**src/rtl/xcom_link_tx.sv**
```systemverilog
// XCOM link serial transmitter: captures one command packet over a four-phase
// req/ack handshake and sends it MSB-first on a data + toggle-clock pair.
module xcom_link_tx #(
  parameter int GAP_CYC = 32
) (
  input  logic        x_clk_i,
  input  logic        x_rst_i,
  input  logic        tx_req_i,
  output logic        tx_ack_o,
  input  logic [3:0]  tx_cmd_i,
  input  logic [3:0]  tx_dst_i,
  input  logic [31:0] tx_data_i,
  input  logic [2:0]  tx_div_i,
  output logic        tx_ready_o,
  output logic        tx_busy_o,
  output logic        tx_dt_o,
  output logic        tx_ck_o
);

  localparam int GW = $clog2(GAP_CYC + 1);
  localparam logic [GW-1:0] GAP_LAST = GW'(GAP_CYC - 1);

  typedef enum logic [1:0] {IDLE, SHIFT, GAP} state_e;

  state_e        state_q, state_d;
  logic [39:0]   sr_q, sr_d;
  logic          ck_q, ck_d;
  logic          ack_q, ack_d;
  logic          half_q, half_d;
  logic [2:0]    hcnt_q, hcnt_d;
  logic [2:0]    div_q, div_d;
  logic [5:0]    bcnt_q, bcnt_d;
  logic [5:0]    last_q, last_d;
  logic [GW-1:0] gcnt_q, gcnt_d;
  logic          capture;
  logic [31:0]   payload;
  logic [5:0]    last_idx;

  // Left-justify the payload under the header and pick the index of the final bit.
  always_comb begin
    payload  = '0;
    last_idx = 6'd7;
    case (tx_cmd_i[2:1])
      2'b00:   begin payload = '0;                        last_idx = 6'd7;  end
      2'b01:   begin payload = {tx_data_i[7:0], 24'h0};   last_idx = 6'd15; end
      2'b10:   begin payload = {tx_data_i[15:0], 16'h0};  last_idx = 6'd23; end
      default: begin payload = tx_data_i;                 last_idx = 6'd39; end
    endcase
  end

  assign capture = (state_q == IDLE) && tx_req_i && !ack_q;

  always_comb begin
    state_d = state_q;
    sr_d    = sr_q;
    ck_d    = ck_q;
    half_d  = half_q;
    hcnt_d  = hcnt_q;
    div_d   = div_q;
    bcnt_d  = bcnt_q;
    last_d  = last_q;
    gcnt_d  = gcnt_q;
    ack_d   = ack_q;
    if (capture)        ack_d = 1'b1;
    else if (!tx_req_i) ack_d = 1'b0;

    case (state_q)
      IDLE: begin
        if (capture) begin
          sr_d    = {tx_cmd_i, tx_dst_i, payload};
          last_d  = last_idx;
          div_d   = tx_div_i;
          hcnt_d  = '0;
          half_d  = 1'b0;
          bcnt_d  = '0;
          state_d = SHIFT;
        end
      end
      SHIFT: begin
        // First half of a bit ends with the clock toggle, second half with the shift.
        if (hcnt_q == div_q) begin
          hcnt_d = '0;
          half_d = !half_q;
          if (!half_q) begin
            ck_d = !ck_q;
          end else if (bcnt_q == last_q) begin
            sr_d    = '0;
            gcnt_d  = '0;
            state_d = GAP;
          end else begin
            sr_d   = {sr_q[38:0], 1'b0};
            bcnt_d = bcnt_q + 6'd1;
          end
        end else begin
          hcnt_d = hcnt_q + 3'd1;
        end
      end
      GAP: begin
        if (gcnt_q == GAP_LAST) state_d = IDLE;
        else                    gcnt_d  = gcnt_q + GW'(1);
      end
      default: state_d = IDLE;
    endcase
  end

  always_ff @(posedge x_clk_i) begin
    if (x_rst_i) begin
      state_q <= IDLE;
      sr_q    <= '0;
      ck_q    <= 1'b0;
      ack_q   <= 1'b0;
      half_q  <= 1'b0;
      hcnt_q  <= '0;
      div_q   <= '0;
      bcnt_q  <= '0;
      last_q  <= '0;
      gcnt_q  <= '0;
    end else begin
      state_q <= state_d;
      sr_q    <= sr_d;
      ck_q    <= ck_d;
      ack_q   <= ack_d;
      half_q  <= half_d;
      hcnt_q  <= hcnt_d;
      div_q   <= div_d;
      bcnt_q  <= bcnt_d;
      last_q  <= last_d;
      gcnt_q  <= gcnt_d;
    end
  end

  assign tx_dt_o    = sr_q[39];
  assign tx_ck_o    = ck_q;
  assign tx_ack_o   = ack_q;
  assign tx_busy_o  = (state_q != IDLE);
  assign tx_ready_o = (state_q == IDLE) && !ack_q;

endmodule

```
**config.mk**
```make
export PLATFORM = asap7
export DESIGN_NAME = xcom_link_tx
export DESIGN_NICKNAME = d
export VERILOG_FILES = /design/src/rtl/xcom_link_tx.sv
export SDC_FILE = /design/constraint.sdc
export NUM_CORES = 1
export LEC_CHECK = 0
export BUFFER_PORTS_ARGS = -buffer_cell BUFx2_ASAP7_75t_R
export CAP_MARGIN = 20
export CORE_ASPECT_RATIO = 1.4
export CORE_UTILIZATION = 59
export CORNER = WC
export DETAILED_ROUTE_END_ITERATION = 12
export PLACE_DENSITY = 0.79
export SYNTH_ARGS = -nofsm -noshare
export SYNTH_HDL_FRONTEND = slang
export SYNTH_SLANG_ARGS = --single-unit
```
**constraint.sdc**
```tcl
# times in ps, capacitances in fF
create_clock -name x_clk_i -period 502 [get_ports x_clk_i]
set_input_delay 75.3 -clock x_clk_i [delete_from_list [all_inputs] [get_ports x_clk_i]]
set_output_delay 75.3 -clock x_clk_i [all_outputs]
set_load 1 [all_outputs]
```
==> Word level (Yosys, flattened, before mapping) <==
Index checks and enable logic that the tools add are counted.
{ "op_classes": {"reduce_logical": 19, "n_eq_ne": 15, "n_addsub": 3, "n_bitwise": 1, "n_mux": 31} }
{ "ops": {"columns": ["cell", "n"], "rows": [
  ["$mux 40", 4],
  ["$pmux 32 s3", 1],
  ["$pmux 40 s2", 1],
  ["$mux 6", 8],
  ["$pmux 6 s2", 2],
  ["$pmux 6 s3", 1],
  ["$reduce_and 5->1", 3],
  ["$ne 2x2->1 const B", 7],
  ["$add 6x1->6 const B", 2],
  ["$mux 2", 5],
  ["$eq 6x5->1 const B", 1],
  ["$eq 6x6->1", 1],
  ["$mux 3", 2],
  ["$pmux 2 s3", 1],
  ["$pmux 3 s2", 1],
  ["$reduce_and 3->1", 2],
  ["$reduce_bool 2->1", 3],
  ["$eq 2x1->1 const B", 2],
  ["$eq 2x2->1 const B", 2],
  ["$logic_not 2->1", 2],
  ["$mux 1", 4],
  ["$reduce_and 2->1", 2],
  ["$reduce_and 4->1", 1],
  ["$add 3x1->3 const B", 1],
  ["6 further kinds", 10]
]} }
{ "totals": {"word_cells": 79, "inputBits": 46, "register_bits": 69, "out_inout_bits": 5} }

==> Logic depth before layout (Yosys ltp) <==
Gate-level depths: netlist of the first run.
{ "logic_depth": {"depth_word": 5, "ltp_mapped": 9, "ltp_nobuf": 5} }

==> Worst setup path after synthesis of the first run <==
OpenSTA, ideal clock, no wires.
{ "synth_timing": {"path_type": "register to register", "from": "register hcnt_q[0]", "to": "register bcnt_q[0]", "path_stages_with_launch": 8, "arrival_time_ps": 392.7, "required_ps": 472.1, "path_buffers": 2, "slack_ps": 79.4, "setup_time_ps": 29.9, "period_less_slack_ps": 422.6, "path_cell_list": "DFFHQNx1 > XOR2x2 > OR4x1 > AO21x2 > BUFx6f > BUFx6f > OR3x1 > AOI21x1"} }
{ "synth_via": {"elab_chain_len": 3} }
{ "synth_lines": {"columns": ["element", "line_no", "source"], "rows": [
  ["from (decl)", "30", "logic [2:0] hcnt_q, hcnt_d;"],
  ["from (signal assigned)", "124", "hcnt_q <= hcnt_d;"],
  ["$eq 3x3->1", "81", "if (hcnt_q == div_q) begin"],
  ["$ne 2x2->1 (no line)", null, null],
  ["$reduce_and 5->1 (no line)", null, null],
  ["to (signal assigned)", "126", "bcnt_q <= bcnt_d;"],
  ["to (decl)", "32", "logic [5:0] bcnt_q, bcnt_d;"]
]} }
No other way between the ends.
A chain may end at the register's enable or synchronous reset.

==> Worst setup path in the final report of the first run <==
{ "layout_timing": {"from": "register div_q[1]", "to": "register sr_q[24]"} }
{ "layout_via": {"elab_chain_len": 3} }
{ "layout_lines": {"columns": ["element", "line_no", "source"], "rows": [
  ["from (decl)", "31", "logic [2:0] div_q, div_d;"],
  ["from (signal assigned)", "125", "div_q <= div_d;"],
  ["$eq 3x3->1", "81", null],
  ["$ne 2x2->1 (no line)", null, null],
  ["$reduce_and 4->1 (no line)", null, null],
  ["to (signal assigned)", "120", "sr_q <= sr_d;"],
  ["to (decl)", "26", "logic [39:0] sr_q, sr_d;"]
]} }
No other way between the ends.

==> results of run 1 <==
[flip-flops by register name, summed over array words and instances, names as in the netlist, 2 cells and up]
register / count
bcnt_q: 6
div_q: 3
gcnt_q: 6
hcnt_q: 3
last_q: 4
sr_q: 40
state_q: 2
[stage by stage]
| step | cells | util [%] | total power [mW] |
|---|---|---|---|
| 5_1_grt | 527 | 67.0 | 0.355 |
| 3_5_place_dp | 511 | 64.6 | 0.240 |
| 6_report | 527 | 67.0 | 0.346 |
| 4_1_cts | 527 | 67.0 | 0.346 |
| 2_1_floorplan | 403 | - | 0.228 |
| 3_3_place_gp | 511 | 64.6 | 0.240 |
[area by class of cell]
class	count	area (um2)
Sequential cell	67	19.5
Fill cell	494	30.3
Clock buffer	15	2.16
Multi-Input combinational cell	273	31.3
Inverter	21	0.962
Tap cell	84	2.45
Clock inverter	1	0.0729
Timing Repair Buffer	66	5.10
[Yosys cell counts (all sizes together), types with 11 or more instances]
cell type	instances	share of area (%)
AND3	15	2.4
BUF	42	6.1
AOI21	15	3.2
AOI22	15	4.0
NAND2	36	5.7
INV	21	1.7
OA211	36	7.6
OR3	11	1.7
AOI211	29	9.2
NOR2	12	1.9
AO21	27	4.3
AND2	18	2.9
DFFHQN	67	35
[cells by family after synthesis]
kind of cell,count (synthesis)
AND/OR/NAND/NOR,112
AO/OA/AOI/OAI,148
buffers and inverters,63
XOR/XNOR,13
flip-flops,67
[layer usage]
layer	global-route usage [%]	wire length (um)	part of all wire, %	vias up
M4	2.84	98	9.0	36
M3	21.3	564	52	187
M7	0	0	0	-
M2	21.5	396	36	2146
M6	0	0	0	0
M5	3.82	35	3.2	0
M1	-	-	-	1533
[worst min-delay path by stage]
stage,to
2_1_floorplan,tx_ack_o
3_3_place_gp,sr_q[32]
3_5_place_dp,sr_q[18]
4_1_cts,tx_ack_o
5_1_grt,tx_ack_o
6_report,tx_ack_o
[placed cells by master (no fill, tap or decap), drive strengths merged, types with 9 or more instances in the layout]
cell | netlist | routed
OA211 | 36 | 36
AND2 | 18 | 18
OR3 | 11 | 11
AND3 | 15 | 15
AOI21 | 15 | 15
AOI22 | 15 | 15
INV | 21 | 22
DFFHQN | 67 | 67
AOI211 | 29 | 29
NAND2 | 36 | 36
OA22 | 9 | 9
BUF | 42 | 81
AO21 | 27 | 27
NOR2 | 12 | 12
[power by group through the flow]
| stage | clock network (mW) | registers, mW | logic (mW) |
|---|---|---|---|
| 2_1_floorplan | 0 | 0.156 | 0.0719 |
| 6_report | 0.109 | 0.152 | 0.0838 |
| 3_5_place_dp | 0 | 0.157 | 0.0832 |
| 3_3_place_gp | 0 | 0.157 | 0.0827 |
| 4_1_cts | 0.110 | 0.152 | 0.0836 |
| 5_1_grt | 0.114 | 0.153 | 0.0879 |
[worst max-delay path, delay by kind of cell, from the launching register on]
family,cells,cell delay [ps]
AOI/OAI and AO/OA,3,147
DFF,1,99
and+or+nand+nor,1,68
buffers and inverters,1,65
xor gates and xnor gates,1,54
==> impl_metrics.env, run 1 <==
export IMPL_fmax_ghz=2.13
export IMPL_die_x_um=10.2
export IMPL_cts_tree="built"
export IMPL_vias_per_cell=7.40
export IMPL_floorplan_rows=42
export IMPL_worst_r2r_startpoint="div_q[1]"
export IMPL_comb_power_share_pct=24.2
export IMPL_crit_path_max_fanout=27
export IMPL_layout_drive_gt1_share_pct=38.8
export IMPL_num_cts_buffers=9
export IMPL_synthFlopType="DFFHQNx1"
export IMPL_floorplan_die_height_um=13.4
export IMPL_cap_viol_max_count=0
export IMPL_portbufs=50
export IMPL_synth_net_count=449
export IMPL_detail_route_drc_violations=0
export IMPL_required_ps=571
export IMPL_start_util_pct=60.0
export IMPL_number_of_buffers_on_the_longest_clock_path=2
export IMPL_criticalPathCategory="reg -> reg"
export IMPL_preCtsSetupSlack_ps=43.3
export IMPL_finalSetupViolations=0
export IMPL_critical_path_cell_chain="XOR2x2 -> OR4x1 -> AO21x2 -> BUFx6f -> AO21x1 -> AOI21x1"
export IMPL_post_drt_wl_per_cell_um=2.07
export IMPL_vdd_drop_max_mv=2.16
export IMPL_synthesis_yosys_warnings=1
export IMPL_wire_length_of_the_first_global_routing_pass_um=1750
export IMPL_power_net_switching_mw=0.0958
export IMPL_setup_repair_after_global_routing_missed_its_margin="false"
export IMPL_grt_overflow=0
export IMPL_grtUsageTotal_pct=10.2
export IMPL_sw_frac_of_total_pct=27.7
export IMPL_final_max_slew_viol_count=0
export IMPL_finalWorstSetupSlack_ps=31.8
export IMPL_path_clk_slew_ps=33
export IMPL_gp_congestion=0.591
export IMPL_post_synthesis_cells=403
export IMPL_cts_repair_resized=0
export IMPL_period_minus_slack_ps=470
export IMPL_dieArea_um2=137
export IMPL_synth_xor_area_share_pct=3.78
export IMPL_endpoint="sr_q[24]"
export IMPL_cts_num_sinks=67
export IMPL_drtPass1Iterations=4
export IMPL_synth_sequential_area_ratio_pct=35.4
export IMPL_power_sequential_fraction_pct=44.1
export IMPL_max_slew_margin_pct=54.0
export IMPL_total_number_of_vias=3902
export IMPL_worstMarginPinSlew_ps=147
export IMPL_holdWs_ps=11.0
export IMPL_reg2reg_depth=6
export IMPL_setup_worst_path_start="div_q[1]"
export IMPL_detail_route_antenna_nets=0
export IMPL_via_count_of_the_first_global_routing_pass=3658
export IMPL_synth_seq_cells=67
export IMPL_leakagePower_nw=661
export IMPL_finalWirelength_um=1090
export IMPL_clk_latency_ps=91
export IMPL_ctsHtreeMaxLevel=3
export IMPL_tns_ps=0
export IMPL_timing_critical_path_slowest_cell_delay_ps=99
export IMPL_synthAdderAreaFrac_pct=0
export IMPL_min_period_over_period_pct=93.7
export IMPL_cts_hold_buffers=0
export IMPL_pwr_density_cell_mw_per_mm2=5610
export IMPL_cell_internal_pwr_mw=0.249
export IMPL_placed_area_um2=59.3
export IMPL_area_fraction_in_compound_gates_after_synthesis_pct=34.3
export IMPL_critical_path_slowest_cell="DFFHQNx1"
export IMPL_r2r_end="sr_q[24]"
export IMPL_finish_instance_area_um2=61.6
export IMPL_flow_area_growth_from_synthesis_pct=11.7
export IMPL_pwr_share_clk_pct=31.7
export IMPL_boundaryPins=51
export IMPL_endpoint_kind="flop"
export IMPL_r2r_setup_slk_ps=32
export IMPL_hpwl_reported_at_the_end_of_detailed_placement_um=781
export IMPL_fin_skew_ps=5.95
export IMPL_worst_endpoint_arrival_ps=539
export IMPL_synth_lib_cells_used_distinct=33
export IMPL_maximum_number_of_pins_on_one_net_before_global_route_repair=42
export IMPL_combinational_family_with_the_most_area_after_synthesis="compound AO/OA/AOI/OAI gates"
export IMPL_start_kind="flop"
export IMPL_floorplan_core_area_um2=91.9
export IMPL_status="finished clean"
export IMPL_yosys_area_share_simple_pct=18.7
export IMPL_number_of_nets_in_the_final_layout=484
export IMPL_finalHoldViolCount=0
export IMPL_timing_hold_worst_class="in -> reg"
export IMPL_cts_setup_buffers=0
export IMPL_worstHoldPathCells=2
export IMPL_diodes=0
export IMPL_initialDrtViolationCount=94
export IMPL_synth_area_um2=55.1
export IMPL_fraction_of_registers_with_async_set_or_reset_after_synthesis_pct=0
export IMPL_clock_tree_root="BUFx4"
export IMPL_syn_avg_cell_area_um2=0.137
export IMPL_min_from="tx_req_i"
Note: power is estimated with default switching activity, not from simulation.
==> run 2, diff against run 1 <==
--- a/config.mk
+++ b/config.mk
@@ -8,10 +8,11 @@
 export BUFFER_PORTS_ARGS = -buffer_cell BUFx2_ASAP7_75t_R
 export CAP_MARGIN = 20
 export CORE_ASPECT_RATIO = 1.4
-export CORE_UTILIZATION = 59
+export CORE_UTILIZATION = 50
 export CORNER = WC
 export DETAILED_ROUTE_END_ITERATION = 12
-export PLACE_DENSITY = 0.79
+export PLACE_DENSITY = 0.69
+export SETUP_SLACK_MARGIN = 40.0
 export SYNTH_ARGS = -nofsm -noshare
 export SYNTH_HDL_FRONTEND = slang
 export SYNTH_SLANG_ARGS = --single-unit
==> impl_metrics.env, run 2 (same netlist as run 1, synthesis figures left out) <==
export IMPL_critical_path_cell_chain="OR3x1 -> AOI221x1 -> AO21x2 -> BUFx3 -> NOR2x1 -> AO32x1"
export IMPL_grt_overflow=0
export IMPL_number_of_buffers_on_the_longest_clock_path=2
export IMPL_fmax_ghz=2.25
export IMPL_min_period_over_period_pct=88.3
export IMPL_worstMarginPinSlew_ps=201
export IMPL_max_slew_margin_pct=37.1
export IMPL_criticalPathCategory="reg -> reg"
export IMPL_timing_critical_path_slowest_cell_delay_ps=110
export IMPL_clock_tree_root="BUFx4"
export IMPL_number_of_nets_in_the_final_layout=493
export IMPL_wire_length_of_the_first_global_routing_pass_um=1790
export IMPL_largest_register_ffs=40
export IMPL_worst_path_dominant_cell_family="compound AO/OA/AOI/OAI gates"
export IMPL_finish_instance_area_um2=61.8
export IMPL_vias_per_cell=7.19
export IMPL_drtPass1Iterations=4
export IMPL_hpwl_reported_at_the_end_of_detailed_placement_um=806
export IMPL_detail_route_drc_violations=0
export IMPL_final_cell_mix="BUFx2 (70), DFFHQNx1 (67), NAND2x1 (36), OA211x2 (36), AOI211x1 (29)"
export IMPL_portbufs=50
export IMPL_path_clk_slew_ps=31
export IMPL_placed_area_um2=59.7
export IMPL_gp_congestion=0.567
export IMPL_fin_skew_ps=5.85
export IMPL_leading_cell_type_in_the_layout_fill_and_taps_excluded="BUFx2"
export IMPL_floorplan_rows=45
export IMPL_clk_latency_ps=90
export IMPL_leakagePower_nw=656
export IMPL_flow_area_growth_from_synthesis_pct=12.0
export IMPL_cts_repair_resized=0
export IMPL_endpoint_kind="flop"
export IMPL_crit_path_max_fanout=27
export IMPL_critPathBufInv=1
export IMPL_max_flop_register="sr_q"
export IMPL_pwr_density_cell_mw_per_mm2=5210
export IMPL_tns_ps=0
export IMPL_via_count_of_the_first_global_routing_pass=3702
export IMPL_cts_hold_buffers=0
export IMPL_required_ps=586
export IMPL_layout_drive_gt1_share_pct=39.9
export IMPL_post_drt_wl_per_cell_um=2.05
export IMPL_start_kind="flop"
export IMPL_final_max_slew_viol_count=0
export IMPL_num_cts_buffers=9
export IMPL_reg_largest_list="sr_q x40, bcnt_q x6, gcnt_q x6"
export IMPL_timing_hold_worst_class="in -> reg"
export IMPL_critical_path_slowest_cell="DFFHQNx1"
export IMPL_period_minus_slack_ps=443
export IMPL_initialDrtViolationCount=116
export IMPL_total_number_of_vias=3889
export IMPL_finalSetupViolations=0
export IMPL_boundaryPins=51
export IMPL_grtUsageTotal_pct=8.80
export IMPL_status="finished clean"
export IMPL_cts_tree="built"
export IMPL_floorplan_die_height_um=14.4
export IMPL_finalWirelength_um=1110
export IMPL_setup_repair_after_global_routing_missed_its_margin="false"
export IMPL_detail_route_antenna_nets=0
export IMPL_worst_endpoint_arrival_ps=528
export IMPL_cap_viol_max_count=0
export IMPL_ctsHtreeMaxLevel=3
export IMPL_start_util_pct=51.6
export IMPL_die_x_um=10.9
export IMPL_cts_num_sinks=67
export IMPL_dieArea_um2=157
export IMPL_finalHoldViolCount=0
export IMPL_maximum_number_of_pins_on_one_net_before_global_route_repair=41
export IMPL_floorplan_core_area_um2=107
export IMPL_vdd_drop_max_mv=1.55
export IMPL_diodes=0
run 2: changes by cell type in the layout (fill, tap and decap cells not counted):
cell	change
BUFx2	+9
BUFx10	-2
BUFx24	-1
BUFx3	+1
BUFx4f	+1
run 2: stage by stage:
stage	utilization (%)	hold WS [ps]	power, mW	worst slack (ps)	instances
global placement	55.8	83.6	0.241	58.2	519
floorplan	-	78.2	0.228	79.4	403
finish	57.8	9.08	0.322	58.5	541
CTS	57.3	6.76	0.321	46.1	534
detailed placement	55.8	83.2	0.241	54.0	519
global route	57.8	5.41	0.333	48.4	541
run 2: final timing paths:
path	cells after the start	end	slack (ps)	startpoint
setup / recovery	6	bcnt_q[5]	59	bcnt_q[0]
hold / removal	2	bcnt_q[0]	9	x_rst_i
setup reg to reg	6	bcnt_q[5]	59	bcnt_q[0]
hold reg to reg	1	sr_q[10]	85	sr_q[10]
run 2: cell type report:
| class | instances | area [um2] |
|---|---|---|
| fillers | 594 | 45.2 |
| multi-input cells | 273 | 31.3 |
| flip-flops and latches | 67 | 19.5 |
| repair buffers | 75 | 5.77 |
| well taps | 90 | 2.62 |
| clock buffers | 14 | 1.50 |
| inverters | 21 | 0.962 |
| clock inverters | 1 | 0.0729 |
run 2: timing repair:
action,4_1_cts,5_1_grt
endpoints found under the setup margin,0,16
setup buffers,0,7
hold endpoints to repair,0,0
run 2: layer usage:
metal  track usage (%)  routed length, um  vias up  share of wire (%)
M7                   0                  0        -                  0
M6                   0                  0        0                  0
M5                2.74                 34        0                3.1
M4                2.34                 82       35                7.4
M3                18.2                567      213                 51
M2                19.4                423     2091                 38
M1                   -                  -     1550                  -
run 2: power by group:
group          internal, mW  switching [mW]
Sequential            0.144         0.00835
Combinational        0.0425          0.0440
Clock                0.0410          0.0418
==> run 3, diff against run 2 <==
--- a/config.mk
+++ b/config.mk
@@ -8,10 +8,10 @@
 export BUFFER_PORTS_ARGS = -buffer_cell BUFx2_ASAP7_75t_R
 export CAP_MARGIN = 20
 export CORE_ASPECT_RATIO = 1.4
-export CORE_UTILIZATION = 50
+export CORE_UTILIZATION = 35
 export CORNER = WC
 export DETAILED_ROUTE_END_ITERATION = 12
-export PLACE_DENSITY = 0.69
+export PLACE_DENSITY = 0.51
 export SETUP_SLACK_MARGIN = 40.0
 export SYNTH_ARGS = -nofsm -noshare
 export SYNTH_HDL_FRONTEND = slang
==> impl_metrics.env, run 3 (same netlist as run 1, synthesis figures left out) <==
export IMPL_status="finished clean"
export IMPL_number_of_nets_in_the_final_layout=487
export IMPL_clock_tree_root="BUFx4"
export IMPL_cts_hold_buffers=0
export IMPL_worstHoldPathCells=2
export IMPL_pwr_density_cell_mw_per_mm2=5640
export IMPL_criticalPathCategory="reg -> reg"
export IMPL_worstMarginPinSlew_ps=181
export IMPL_wire_length_of_the_first_global_routing_pass_um=1870
export IMPL_max_flop_register="sr_q"
export IMPL_setup_repair_after_global_routing_missed_its_margin="false"
export IMPL_cts_tree="built"
export IMPL_leading_cell_type_in_the_layout_fill_and_taps_excluded="DFFHQNx1"
export IMPL_crit_path_max_fanout=17
export IMPL_cap_viol_max_count=0
export IMPL_power_total_mw=0.355
export IMPL_largest_register_ffs=40
export IMPL_finalHoldViolCount=0
export IMPL_m2_length_um=470
export IMPL_ctsHtreeMaxLevel=3
export IMPL_wl_m3_um=633
export IMPL_floorplan_core_area_um2=154
export IMPL_start_kind="flop"
export IMPL_max_slew_margin_pct=43.4
export IMPL_vdd_drop_max_mv=2.01
export IMPL_grtUsageTotal_pct=6.86
export IMPL_reg2reg_depth=6
export IMPL_finalWirelength_um=1210
export IMPL_leakagePower_nw=676
export IMPL_portbufs=50
export IMPL_initialDrtViolationCount=95
export IMPL_die_x_um=12.6
export IMPL_cts_setup_buffers=0
export IMPL_vias_per_cell=7.04
export IMPL_total_number_of_vias=3902
export IMPL_layout_drive_gt1_share_pct=39.2
export IMPL_floorplan_rows=54
export IMPL_start_util_pct=35.9
export IMPL_timing_critical_path_slowest_cell_delay_ps=106
export IMPL_maximum_number_of_pins_on_one_net_before_global_route_repair=48
export IMPL_drtPass1Iterations=3
export IMPL_r2r_end="sr_q[28]"
export IMPL_finalSetupViolations=0
export IMPL_detail_route_antenna_nets=0
export IMPL_cts_repair_resized=0
export IMPL_floorplan_die_height_um=16.9
export IMPL_endpoint_kind="flop"
export IMPL_clk_latency_ps=93
export IMPL_final_cell_mix="DFFHQNx1 (67), BUFx2 (59), NAND2x1 (36), OA211x2 (36), AOI211x1 (29)"
export IMPL_path_clk_slew_ps=34
export IMPL_numPlacedInstances=536
export IMPL_flow_area_growth_from_synthesis_pct=14.0
export IMPL_post_drt_wl_per_cell_um=2.18
export IMPL_hpwl_reported_at_the_end_of_detailed_placement_um=873
export IMPL_num_cts_buffers=9
export IMPL_final_max_slew_viol_count=0
export IMPL_period_minus_slack_ps=453
export IMPL_critical_path_cell_chain="XOR2x2 -> OR4x1 -> AO21x2 -> BUFx6f -> AO21x1 -> AOI21x1"
export IMPL_detailroute_wirelength_m4_um=71
export IMPL_final_cells=554
export IMPL_min_period_over_period_pct=90.2
export IMPL_worst_r2r_startpoint="hcnt_q[1]"
export IMPL_worst_endpoint_arrival_ps=523
export IMPL_grt_overflow=0
export IMPL_fmax_ghz=2.21
export IMPL_tns_ps=0
export IMPL_dieArea_um2=212
export IMPL_hold_endpoint="tx_ack_o"
export IMPL_critPathBufInv=1
export IMPL_number_of_buffers_on_the_longest_clock_path=2
export IMPL_layout_filler_cells=784
export IMPL_worst_path_dominant_cell_family="compound AO/OA/AOI/OAI gates"
export IMPL_fin_skew_ps=6.85
export IMPL_diodes=0
export IMPL_timing_hold_worst_class="in -> reg"
export IMPL_critical_path_slowest_cell="DFFHQNx1"
export IMPL_boundaryPins=51
export IMPL_cts_num_sinks=67
export IMPL_detail_route_drc_violations=0
export IMPL_r2r_setup_slk_ps=49
export IMPL_gp_congestion=0.520
export IMPL_min_from="tx_req_i"
export IMPL_required_ps=572
export IMPL_reg_largest_list="sr_q x40, bcnt_q x6, gcnt_q x6"
export IMPL_via_count_of_the_first_global_routing_pass=3712
export IMPL_worst_path_stages=6
[run 3: report_power, final]
part | internal [mW] | leakage [nW] | switching [mW]
Sequential | 0.144 | 181 | 0.00839
Combinational | 0.0420 | 450 | 0.0440
Clock | 0.0681 | 44.7 | 0.0480
[run 3: worst max-delay path by stage]
stage,slack (ps),startpoint,endpoint
2_1_floorplan,79,hcnt_q[0],bcnt_q[0]
3_3_place_gp,62,hcnt_q[1],sr_q[21]
3_5_place_dp,60,hcnt_q[1],sr_q[21]
4_1_cts,56,state_q[0],sr_q[15]
5_1_grt,42,hcnt_q[1],sr_q[28]
6_report,49,hcnt_q[1],sr_q[28]
[run 3: layout make-up]
cell class                      instances  area (um2)  share of cell area (%)
Inverter                               21       0.962                    1.53
Clock buffer                           13        2.11                    3.36
Sequential cell                        67        19.5                    31.1
Multi-Input combinational cell        273        31.3                    49.8
Tap cell                              108        3.15                    5.01
Timing Repair Buffer                   69        5.58                    8.88
Clock inverter                          3       0.248                   0.394
[run 3: routing by layer]
| layer | share of wire, % | vias up | track usage (%) |
|---|---|---|---|
| M7 | 0 | - | 0 |
| M6 | 0 | 0 | 0 |
| M5 | 2.5 | 0 | 2.03 |
| M4 | 5.9 | 33 | 1.88 |
| M3 | 52 | 164 | 15.0 |
| M2 | 39 | 2166 | 14.3 |
| M1 | - | 1539 | - |
[run 3: through the flow]
step	cell area (um2)	setup slack, ps	hold slack, ps	util [%]
after floorplan	55.1	79.4	78.2	-
after global placement	60.4	62.2	83.4	39.3
after detailed placement	60.4	60.0	83.5	39.3
after CTS	62.7	55.9	6.51	40.9
after global routing	62.9	41.9	5.03	41.0
final	62.9	49.3	9.88	41.0
